<file path="config.mk">
export PLATFORM = asap7
export DESIGN_NAME = out_display_ctrl
export DESIGN_NICKNAME = d
export VERILOG_FILES = /design/src/rtl/out_display_ctrl.sv
export SDC_FILE = /design/constraint.sdc
export NUM_CORES = 1
export LEC_CHECK = 0
export BUFFER_PORTS_ARGS = -buffer_cell BUFx2_ASAP7_75t_R
export CORE_AREA = 1 1 17 17.2
export CORNER = BC
export CTS_CLUSTER_SIZE = 10
export DETAILED_ROUTE_END_ITERATION = 7
export DIE_AREA = 0 0 18 18.2
export PLACE_DENSITY = 0.61
export SYNTH_ARGS = -nofsm -noshare
export SYNTH_HDL_FRONTEND = slang
export SYNTH_SLANG_ARGS = --single-unit
</file>
<file path="constraint.sdc">
# times in ps, capacitances in fF
create_clock -name clk -period 350 [get_ports clk]
set_input_delay 70 -clock clk [delete_from_list [all_inputs] [get_ports clk]]
set_output_delay 70 -clock clk [all_outputs]
set_load 3 [all_outputs]
</file>
<file path="src/rtl/out_display_ctrl.sv">
// out_display_ctrl: converts the CPU output word to packed BCD with a
// one-bit-per-clock double-dabble engine and scans the result onto a
// time-multiplexed, active-low 7-segment display with leading-zero blanking.
module out_display_ctrl #(
  parameter int DATA_WIDTH  = 16,
  parameter int DIGITS      = 5,
  parameter int REFRESH_DIV = 50000
) (
  input  logic                    clk,
  input  logic                    rst_n,
  input  logic [DATA_WIDTH-1:0]   in_data,
  output logic                    busy,
  output logic                    valid,
  output logic [4*DIGITS-1:0]     bcd,
  output logic [6:0]              seg,
  output logic [DIGITS-1:0]       an
);

  localparam int BCD_W = 4 * DIGITS;
  localparam int CNT_W = (DATA_WIDTH > 1) ? $clog2(DATA_WIDTH) : 1;
  localparam int REF_W = (REFRESH_DIV > 1) ? $clog2(REFRESH_DIV) : 1;
  localparam int IDX_W = (DIGITS > 1) ? $clog2(DIGITS) : 1;

  typedef enum logic [1:0] {
    IDLE  = 2'd0,
    SHIFT = 2'd1,
    DONE  = 2'd2
  } state_t;

  state_t                state_q, state_d;
  logic [DATA_WIDTH-1:0] last_q, last_d;
  logic [DATA_WIDTH-1:0] bin_sh_q, bin_sh_d;
  logic [BCD_W-1:0]      work_q, work_d;
  logic [CNT_W-1:0]      cnt_q, cnt_d;
  logic [BCD_W-1:0]      bcd_q, bcd_d;
  logic                  busy_q, busy_d;
  logic                  valid_q, valid_d;
  logic [REF_W-1:0]      refresh_cnt_q, refresh_cnt_d;
  logic [IDX_W-1:0]      digit_idx_q, digit_idx_d;
  logic [DIGITS-1:0]     an_q, an_d;
  logic [6:0]            seg_q, seg_d;

  logic [BCD_W-1:0]      adj;
  logic                  carry_unused;
  logic [DIGITS-1:0]     lz;
  logic [3:0]            digit_val;
  logic                  blank;

  // Active-low gfedcba pattern for one BCD digit; non-decimal codes blank.
  function automatic logic [6:0] seg_decode(input logic [3:0] d);
    logic [6:0] s;
    case (d)
      4'd0:    s = 7'b1000000;
      4'd1:    s = 7'b1111001;
      4'd2:    s = 7'b0100100;
      4'd3:    s = 7'b0110000;
      4'd4:    s = 7'b0011001;
      4'd5:    s = 7'b0010010;
      4'd6:    s = 7'b0000010;
      4'd7:    s = 7'b1111000;
      4'd8:    s = 7'b0000000;
      4'd9:    s = 7'b0010000;
      default: s = 7'b1111111;
    endcase
    return s;
  endfunction

  // Conversion FSM: latch a new word, shift it through the add-3 digits, publish.
  always_comb begin
    state_d      = state_q;
    last_d       = last_q;
    bin_sh_d     = bin_sh_q;
    work_d       = work_q;
    cnt_d        = cnt_q;
    bcd_d        = bcd_q;
    busy_d       = busy_q;
    valid_d      = valid_q;
    carry_unused = 1'b0;
    adj          = work_q;
    for (int i = 0; i < DIGITS; i++) begin
      if (work_q[4*i +: 4] >= 4'd5) begin
        adj[4*i +: 4] = work_q[4*i +: 4] + 4'd3;
      end
    end
    case (state_q)
      IDLE: begin
        if ((in_data != last_q) || !valid_q) begin
          bin_sh_d = in_data;
          last_d   = in_data;
          work_d   = '0;
          cnt_d    = '0;
          busy_d   = 1'b1;
          state_d  = SHIFT;
        end
      end
      SHIFT: begin
        {carry_unused, work_d, bin_sh_d} = {adj, bin_sh_q, 1'b0};
        cnt_d = cnt_q + CNT_W'(1);
        if (cnt_q == CNT_W'(DATA_WIDTH - 1)) begin
          state_d = DONE;
        end
      end
      DONE: begin
        bcd_d   = work_q;
        valid_d = 1'b1;
        busy_d  = 1'b0;
        state_d = IDLE;
      end
      default: state_d = IDLE;
    endcase
  end

  // Display scan: free-running refresh divider, digit select, blanking and decode.
  always_comb begin
    refresh_cnt_d = refresh_cnt_q + REF_W'(1);
    digit_idx_d   = digit_idx_q;
    if (refresh_cnt_q == REF_W'(REFRESH_DIV - 1)) begin
      refresh_cnt_d = '0;
      if (digit_idx_q == IDX_W'(DIGITS - 1)) begin
        digit_idx_d = '0;
      end else begin
        digit_idx_d = digit_idx_q + IDX_W'(1);
      end
    end
    lz[DIGITS-1] = (bcd_q[BCD_W-1 -: 4] == 4'd0);
    for (int i = DIGITS - 2; i >= 0; i--) begin
      lz[i] = lz[i+1] && (bcd_q[4*i +: 4] == 4'd0);
    end
    an_d      = '1;
    digit_val = 4'd0;
    blank     = 1'b0;
    for (int i = 0; i < DIGITS; i++) begin
      if (digit_idx_q == IDX_W'(i)) begin
        an_d[i]   = 1'b0;
        digit_val = bcd_q[4*i +: 4];
        blank     = (i != 0) && lz[i];
      end
    end
    seg_d = blank ? 7'b1111111 : seg_decode(digit_val);
  end

  // State and datapath registers with asynchronous active-low reset.
  always_ff @(posedge clk or negedge rst_n) begin
    if (!rst_n) begin
      state_q       <= IDLE;
      last_q        <= '0;
      bin_sh_q      <= '0;
      work_q        <= '0;
      cnt_q         <= '0;
      bcd_q         <= '0;
      busy_q        <= 1'b0;
      valid_q       <= 1'b0;
      refresh_cnt_q <= '0;
      digit_idx_q   <= '0;
      an_q          <= ~DIGITS'(1);
      seg_q         <= 7'b1000000;
    end else begin
      state_q       <= state_d;
      last_q        <= last_d;
      bin_sh_q      <= bin_sh_d;
      work_q        <= work_d;
      cnt_q         <= cnt_d;
      bcd_q         <= bcd_d;
      busy_q        <= busy_d;
      valid_q       <= valid_d;
      refresh_cnt_q <= refresh_cnt_d;
      digit_idx_q   <= digit_idx_d;
      an_q          <= an_d;
      seg_q         <= seg_d;
    end
  end

  assign busy  = busy_q;
  assign valid = valid_q;
  assign bcd   = bcd_q;
  assign seg   = seg_q;
  assign an    = an_q;

endmodule

</file>
[Yosys cells after proc, flatten, opt, wreduce, memory -nomap -nowiden]
Memory sizes are Yosys's and may differ from the RTL's.
Index checks and enable logic that the tools add are counted.
Word-level totals
  flip-flop bits (word level): 111
  bits in latches: 0
  RAM bits: 0
  memory bits (read-only): 112
  input port bits: 18
  output and inout port bits: 34
  word-level logic and storage cells: 87
  memories: 1
Memory list
  (no name shown): depth 16, width 7, rd ports 1, clocked after memory_dff 0, wr ports 0, RTL line 52  | case (d)
Operators by class
  $add $sub $neg: 8
  multiply operators: 0
  div/mod/pow operators: 0
  order comparisons: 5
  eq/ne operators: 11
  shift operators: 0
  mux-type cells: 33
  bitwise logic cells: 0
  reduce and logical (&&, ||, !) cells: 17
Operator list (number)
  two-way mux 4 bit: 10
  one-hot mux 20 bit (2 select lines): 1
  two-way mux 16 bit: 2
  one-hot mux 16 bit (2 select lines): 1
  >= comparator 4 x 3 -> 1 bit, second input constant: 5
  two-way mux 20 bit: 1
  adder 16 x 1 -> 16 bit, second input constant: 1
  adder 4 x 2 -> 4 bit, second input constant: 4
  == test 16 bit, second input constant: 1
  zero test 4 bit: 4
  != test 16 bit: 1
  two-way mux 1 bit: 10
  one-hot mux 4 bit (2 select lines): 1
  AND reduction 2 bit: 4
  two-way mux 7 bit: 1
  == test 3 x 2 -> 1 bit, second input constant: 2
  two-way mux 3 bit: 2
  adder 4 x 1 -> 4 bit, second input constant: 1
  == test 4 bit, second input constant: 1
  two-way mux 2 bit: 2
  != test 2 bit, second input constant: 2
  one-hot mux 2 bit (2 select lines): 1
  nonzero test 2 bit: 2
  adder 3 x 1 -> 3 bit, second input constant: 1
  other kinds (11): 13

[Logic depth before layout (Yosys ltp)]
Gate-level depths: netlist (run 1).
  depth after elaboration: 9
  mapped depth: 8
  gate-level depth less buffers: 6

[Least setup slack after synthesis (run 1)]
Ideal clock, no wire load.
  path type: register -> register
  start point: register refresh_cnt_q[1]
  end point: register refresh_cnt_q[14]
  library setup time: 14.6 ps
  data arrival time: 232.5 ps
  required time: 335.4 ps
  setup slack: 102.9 ps
  cell stages (with the launch flop): 7
  path buffers: 0
  period minus slack after synthesis: 247.1 ps
  cells stage by stage: DFFASRHQNx1 -> OR5x1 -> OR5x1 -> OR5x1 -> OR2x2 -> XOR2x2 -> AND2x2
Between the ends
  word-level cells in the longest chain between the ends: 2
  elaborated cells on any way between the ends: 3
  those cells by class: add/sub (1); eq/ne (1); mux (1)
Ends and longest elaborated chain
  start, declared: RTL line 38  | logic [REF_W-1:0] refresh_cnt_q, refresh_cnt_d;
  start signal, assigned: RTL line 166  | refresh_cnt_q <= refresh_cnt_d;
  adder 16 x 1 -> 16 bit / == test 16 bit (equally long branches): RTL line 115, 117
  two-way mux 16 bit *: RTL line 117  | if (refresh_cnt_q == REF_W'(REFRESH_DIV - 1)) begin
  named net refresh_cnt_d[14]: RTL line 38
The timed path passes the listed nets; every way through them passes the cells marked *.
A chain may end at the register's enable or synchronous reset.

[Worst setup path in the final report (run 1)]
  start point: register digit_idx_q[2]
  end point: register seg_q[3] (netlist: seg[3])
Between the ends
  word-level cells in the longest chain between the ends: 8
  elaborated cells on any way between the ends: 16
  those cells by class: eq/ne (4); mux (10); reduce/logical (1); memory (1)
Ends and longest elaborated chain
  start, declared: RTL line 39  | logic [IDX_W-1:0] digit_idx_q, digit_idx_d;
  start signal, assigned: RTL line 167  | digit_idx_q <= digit_idx_d;
  zero test 3 bit: RTL line 133  | if (digit_idx_q == IDX_W'(i)) begin
  two-way mux 4 bit (5 in series): RTL line 133
  memory read (16 x 7 bit)
  two-way mux 7 bit *: RTL line 139  | seg_d = blank ? 7'b1111111 : seg_decode(digit_val);
  named net seg_d[3]: RTL line 41  | logic [6:0] seg_q, seg_d;
  end signal, assigned: RTL line 169  | seg_q <= seg_d;
  end, declared: RTL line 41
Marks and branches as above.

==> results of run 1 <==
## stage by stage
step                      worst slack [ps]   util  cell area (um2)  power, mW  instances
final                                 89.1  0.386             98.1       2.29        853
after global routing                  81.5  0.386             98.1       2.38        853
after CTS                             90.5  0.386             98.1       2.30        853
after detailed placement              70.5  0.380             96.4       2.05        837
after global placement                71.4  0.380             96.4       2.05        837
after floorplan                        103      -             90.6       1.87        691
## power breakdown
| part | switching [mW] | internal, mW | total (mW) | leakage, nW |
|---|---|---|---|---|
| registers | 0.192 | 0.691 | 0.883 | 12.6 |
| clock network | 0.167 | 0.0928 | 0.260 | 1.30 |
| logic | 0.545 | 0.599 | 1.14 | 32.2 |
| total | 0.904 | 1.38 | 2.29 | 46.1 |
## cell families after synthesis
family          count (synthesis)  share of synthesized area
compound gates                160                      0.205
xor+xnor                       31                     0.0579
other cells                     1                   0.000510
flops                         111                      0.490
simple gates                  171                      0.180
buf+inv                       107                     0.0661
## cell usage in the layout, fill, tap and decap left out, types with 12 or more instances in the layout
master | netlist | final
TIEHIx1 | 1 | 111
OA21x2 | 53 | 53
DFFASRHQNx1 | 111 | 111
AND2x2 | 12 | 12
INVx1 | 73 | 73
AO32x1 | 12 | 12
OR3x1 | 31 | 31
XOR2x2 | 22 | 22
NOR2x1 | 26 | 26
OAI21x1 | 13 | 13
NAND2x1 | 56 | 56
AO21x1 | 43 | 43
BUFx2 | 34 | 51
AND4x1 | 12 | 12
AND3x1 | 14 | 14
## worst max-delay path, delay by kind of cell, from the launching register on
family / cells / cell delay [ps]
AOI/OAI and AO/OA: 2 / 41
buffers and inverters: 1 / 40
DFF: 1 / 85
and+or+nand+nor: 3 / 87
## registers in the layout, summed over array words and instances, names as in the netlist
name,flops
cnt_q,4
busy,1
last_q,16
seg,7
work_q,20
state_q,2
refresh_cnt_q,16
bcd,20
an,5
valid,1
digit_idx_q,3
bin_sh_q,16
## how the worst min path moves through the flow
stage	to	depth (start not counted)
2_1_floorplan	busy	1
3_3_place_gp	bin_sh_q[0]	1
3_5_place_dp	work_q[0]	1
4_1_cts	refresh_cnt_q[13]	1
5_1_grt	refresh_cnt_q[12]	1
6_report	refresh_cnt_q[13]	1
## final cells by class
type                       instances  area [um2]
fill                            1284         156
sequential                       111        42.1
multi-input combinational        362        38.0
tie                              111        4.86
timing repair buffer              62        4.80
tap                              118        3.44
inverter                          73        3.19
clock buffer                      10        1.15
clock inverter                     6       0.525
## layer usage
layer | vias to the layer above | wire (um) | GRT usage
M7 | - | 0 | 0
M6 | 0 | 0 | 0
M5 | 0 | 16 | 0.0108
M4 | 12 | 132 | 0.0195
M3 | 224 | 736 | 0.112
M2 | 3171 | 663 | 0.146
M1 | 2150 | - | -
==> results.md, run 1 <==
- Top_reg_cell synth: DFFASRHQNx1
- Async set-reset flop share out of synthesis: 1.00
- Die ar.: around 330 um2
- # setup viols final: 0
- Cts hold-fix bufs: 0
- Worst Reg-to-Reg Cells: 6
- Clock Pin Slew Worst Setup and Hold Paths: ~25 ps
- Critical Path Max Stage Delay: ~85 ps
- GRT Util Overall: 0.0587
- Global-route wire length before repair: 2510 um
- RSZ-0062 raised after global routing: false
- Syn_area_per_cell: around 0.15 um2
- Startpoint Class: flop
- R2R Setup Slk: ~89 ps
- Top cells by count, synth: 111 x DFFASRHQNx1, 73 x INVx1, 56 x NAND2x1
- Final ANT Viol Nets: 0
- # port buffers: a little over 50
- Min Hold Slack: between 30 and 40 ps
- Diodes inserted: 0
- Crit Path Category: flop to flop
- Worst setup EP type: flop
- Relative slew margins: 0.669
- Num ports: between 50 and 60
- Count leader, synth: DFFASRHQNx1
- Critical Path Start: digit_idx_q[2]
- Max Clk Rate: between 3000 and 4000 MHz
- First-iteration detailed-routing DRC count: about 140
- Num CTS Buffers: 9
- Final-stage net count: 748
- Starting Density: 0.338
- CTS tree: done
- Slew Viols, Final: 0
- Largest net degree at the start of global routing: 44
- Crit path time final: between 200 and 300 ps
- Residual DRC: 0
- Tcrit/Tclk final: 0.746
- Die X: about 18 um
- Routed WL: 1550 um
- Post-CTS Setup Repair Bufs: 0
- Critical-path cell list: INVx1 -> AND4x1 -> OR4x1 -> OR2x2 -> AO21x1 -> AO221x1
- DIE HEIGHT: 18.2 um
- Rows: 59
- Seq cells post-synth: between 100 and 150
- Slew @ Worst Pin: about 110 ps
- Synth-to-layout area growth: 14.3%
- DR vias/cell: 6.51
- Post-synthesis sequential area ratio: 0.490
- Leakage power: 46.1 nW
- Critical R2R Launch: digit_idx_q[2]
- Gr ovfl total: 0
- Final hold violation count: 0
- Clock Skews: 4.62 ps
- Post-Syn Instances: 581
- Crit-path max FO: 16
- Gpl congestion: roughly 0.54
- Req. time, crit path: 397 ps
- Clk buf depth: 2
- Root buf cell: BUFx4
- Capturing point of the worst reg2reg path: seg[3]
- Pre-antenna DRT Iters: 3
- Vias: between 5,000 and 6,000
- TNS Setup: 0 ps
- Core box area: 254 um2
- Synth warn: 1
- Yosys top cell area share: 0.490
- Post-synth top area cell: DFFASRHQNx1
- Top post-synthesis cells by area: DFFASRHQNx1 49%, OA21x2 6.3%, NAND2x1 5.7%
- Post-Syn Area: 85.8 um2
- Worst skew pair latency: between 50 and 60 ps
- Slowest cell on crit path: DFFASRHQNx1
- Worst Hold Class: input pin to async pin
- Worst EP arrival: between 300 and 400 ps
- H-tree levels: 3
- Setup crit end: seg[3]
- Yosys cell types: 32
- CTS sink count: about 110
- Share of cells above drive strength 1: 0.264
- DPL Wire Length: between 1000 and 1500 um
- Status: completed
- Routed wire per std cell: 1.81 um
- Maxcap violations: 0
- Post-CTS resize count: 0
- Vias in the first global route: a little under 5,000
- PwrDens: around 23,000 mW/mm2
- Worst VDD drop: approximately 7.3 mV
Note: power is estimated with default switching activity, not from simulation.
==> run 2: changes to the inputs <==
--- a/config.mk
+++ b/config.mk
@@ -11,7 +11,7 @@
 export CTS_CLUSTER_SIZE = 10
 export DETAILED_ROUTE_END_ITERATION = 7
 export DIE_AREA = 0 0 18 18.2
-export PLACE_DENSITY = 0.61
+export PLACE_DENSITY = 0.63
 export SYNTH_ARGS = -nofsm -noshare
 export SYNTH_HDL_FRONTEND = slang
 export SYNTH_SLANG_ARGS = --single-unit
==> constraint.sdc (replaced) <==
# times in ps, capacitances in fF
create_clock -name clk -period 240 [get_ports clk]
set_input_delay 48 -clock clk [delete_from_list [all_inputs] [get_ports clk]]
set_output_delay 48 -clock clk [all_outputs]
set_load 3 [all_outputs]
==> run 2 against run 1 <==
Sequential cell count unchanged. Clock-buffer cell count unchanged. First-iteration DRC count decreased by 5.9%. Via count increased by 1.3%. Worst setup slack got worse by 84 ps. Critical path type unchanged.
==> results.md, run 2 (synthesis results as in run 1) <==
- Filler cells: 1,276 (-0.62%)
- Worst VDD drop: 9.40 mV (+29%)
- Req. time, crit path: 279 ps (-119 ps)
- Worst setup EP type: flop
- Post-CTS Setup Repair Bufs: 0 (unchanged)
- M3 Resource Use GR: 0.112 (+0.000371)
- WP buf/inv: 0 (-1)
- Gpl congestion: 0.531 (-0.99%)
- Global-route wire length before repair: 2510 um (-0.24%)
- RSZ-0062 raised after global routing: false
- GR Layer Usage M2: 0.145 (-0.00185)
- Worst Reg-to-Reg Cells: 6 (unchanged)
- Gr ovfl total: 0 (unchanged)
- Cell Area, Placed: 97.9 um2 (+1.5%)
- DP Worst Slack: 7.43 ps (-63.0 ps)
- Vias in the first global route: 5,045 (+2.9%)
- Status: completed
- Rows: 59 (unchanged)
- Crit path time final: 235 ps (-26.1 ps)
- Die ar.: 328 um2 (unchanged)
- Cts hold-fix bufs: 0 (unchanged)
- # setup viols final: 0 (unchanged)
- DR vias/cell: 6.48 (-0.49%)
- # port buffers: 51 (unchanged)
- Final instance area: 99.7 um2 (+1.6%)
- Final ANT Viol Nets: 0 (unchanged)
- Critical-path cell list: OR5x1 -> OR5x1 -> OR5x1 -> OR2x2 -> XOR2x2 -> AND2x2
- Largest net degree at the start of global routing: 36 (-18%)
- TNS Setup: 0 ps (unchanged)
- Vias: 5,627 (+1.3%)
- Slew @ Worst Pin: 95.2 ps (-10.9 ps)
- Final-stage net count: 763 (+2.0%)
- Routed wire per std cell: 1.77 um (-2.5%)
- Tcrit/Tclk final: 0.978 (+0.233)
- Slowest cell on crit path: DFFASRHQNx1
- Max Clk Rate: 4260 MHz (+11%)
- Leakage power: 48.3 nW (+4.9%)
- Final cell count without fillers: 868 (+1.8%)
- CTS sink count: 111 (unchanged)
- Diodes inserted: 0 (unchanged)
- DPL Wire Length: 1130 um (+1.1%)
- PnR worst setup slack: 5.18 ps (-83.9 ps)
- Pre-antenna DRT Iters: 3 (unchanged)
- Worst skew pair latency: 52 ps (about the same)
- Root buf cell: BUFx4
- Num ports: 52 (unchanged)
- Critical path depth: 6 (unchanged)
- Starting Density: 0.338 (unchanged)
- H-tree levels: 3 (unchanged)
- PwrDens: 33,700 mW/mm2 (+44%)
- GRT Util Overall: 0.0585 (-0.000124)
- Share of cells above drive strength 1: 0.279 (+0.0147)
- Crit Path Category: flop to flop
- DIE HEIGHT: 18.2 um (unchanged)
- Final hold violation count: 0 (unchanged)
- Crit-path max FO: 5 (-11)
- CTS tree: done
- Clk buf depth: 2 (unchanged)
- Startpoint Class: flop
- Maxcap violations: 0 (unchanged)
- Core box area: 254 um2 (unchanged)
- Clock Skews: 4.78 ps (+0.157 ps)
- First-iteration detailed-routing DRC count: 127 (-5.9%)
- M4 Use GR: 0.0195 (unchanged)
- Worst path most repeated cell: OR5x1
- Slew Viols, Final: 0 (unchanged)
- Post-CTS resize count: 0 (unchanged)
- Die X: 18 um (unchanged)
- Clock Pin Slew Worst Setup and Hold Paths: 24 ps (about the same)
- Num CTS Buffers: 9 (unchanged)
- Worst Hold Class: input pin to async pin
- Routed WL: 1540 um (-0.78%)
- Critical path's top delay family: simple AND/OR/NAND/NOR gates
- Worst EP arrival: 273 ps (-35 ps)
- Relative slew margins: 0.703 (+0.0341)
- Critical Path Max Stage Delay: 49 ps (-36 ps)
- Most frequent cells in the layout: 111 x DFFASRHQNx1, 111 x TIEHIx1, 73 x INVx1
- Pwr Total: 3.36 mW (+47%)
- Residual DRC: 0 (unchanged)
- Synth-to-layout area growth: 16.1%
- GRT busiest layer: M2
- Placed insts: 851 (+1.7%)
[run 2: worst register-to-register path, stage delays in order (launching register included)]
cell and delay [ps]:
DFFASRHQNx1 49, OR5x1 46, OR5x1 35, OR5x1 31, OR2x2 22, XOR2x2 25
AND2x2 14
[run 2: final cells by class]
type	count	area, um2	area share
clock buffers	10	1.15	0.0116
clock inverters	6	0.510	0.00512
inverters	73	3.19	0.0320
multi-input cells	362	38.0	0.382
flip-flops and latches	111	42.1	0.422
well taps	118	3.44	0.0345
tie cells	111	4.86	0.0487
repair buffers	77	6.40	0.0642
[run 2: power by group]
| group | internal [mW] | leakage, nW | switching (mW) |
|---|---|---|---|
| clock | 0.135 | 1.29 | 0.243 |
| combinational | 0.892 | 34.4 | 0.799 |
| sequential | 1.01 | 12.6 | 0.280 |
[run 2: worst paths after layout]
check	slack, ps	start	to
setup / recovery	5	refresh_cnt_q[3]	refresh_cnt_q[14]
hold reg to reg	38	busy	busy
setup reg to reg	5	refresh_cnt_q[3]	refresh_cnt_q[14]
max in group asynchronous	167	rst_n	bin_sh_q[3]
min in group clk	11	in_data[1]	last_q[1]
hold / removal	6	rst_n	refresh_cnt_q[15]
[run 2: through the flow]
step,util,hold WS (ps)
final,0.393,5.63
after global routing,0.393,4.35
after CTS,0.392,5.21
after detailed placement,0.386,39.0
after global placement,0.386,39.3
after floorplan,-,22.2
[run 2: metal layers]
layer / wire (um) / up-vias
M1: - / 2180
M2: 661 / 3208
M3: 736 / 223
M4: 120 / 16
M5: 18 / 0
M6: 0 / 0
M7: 0 / -
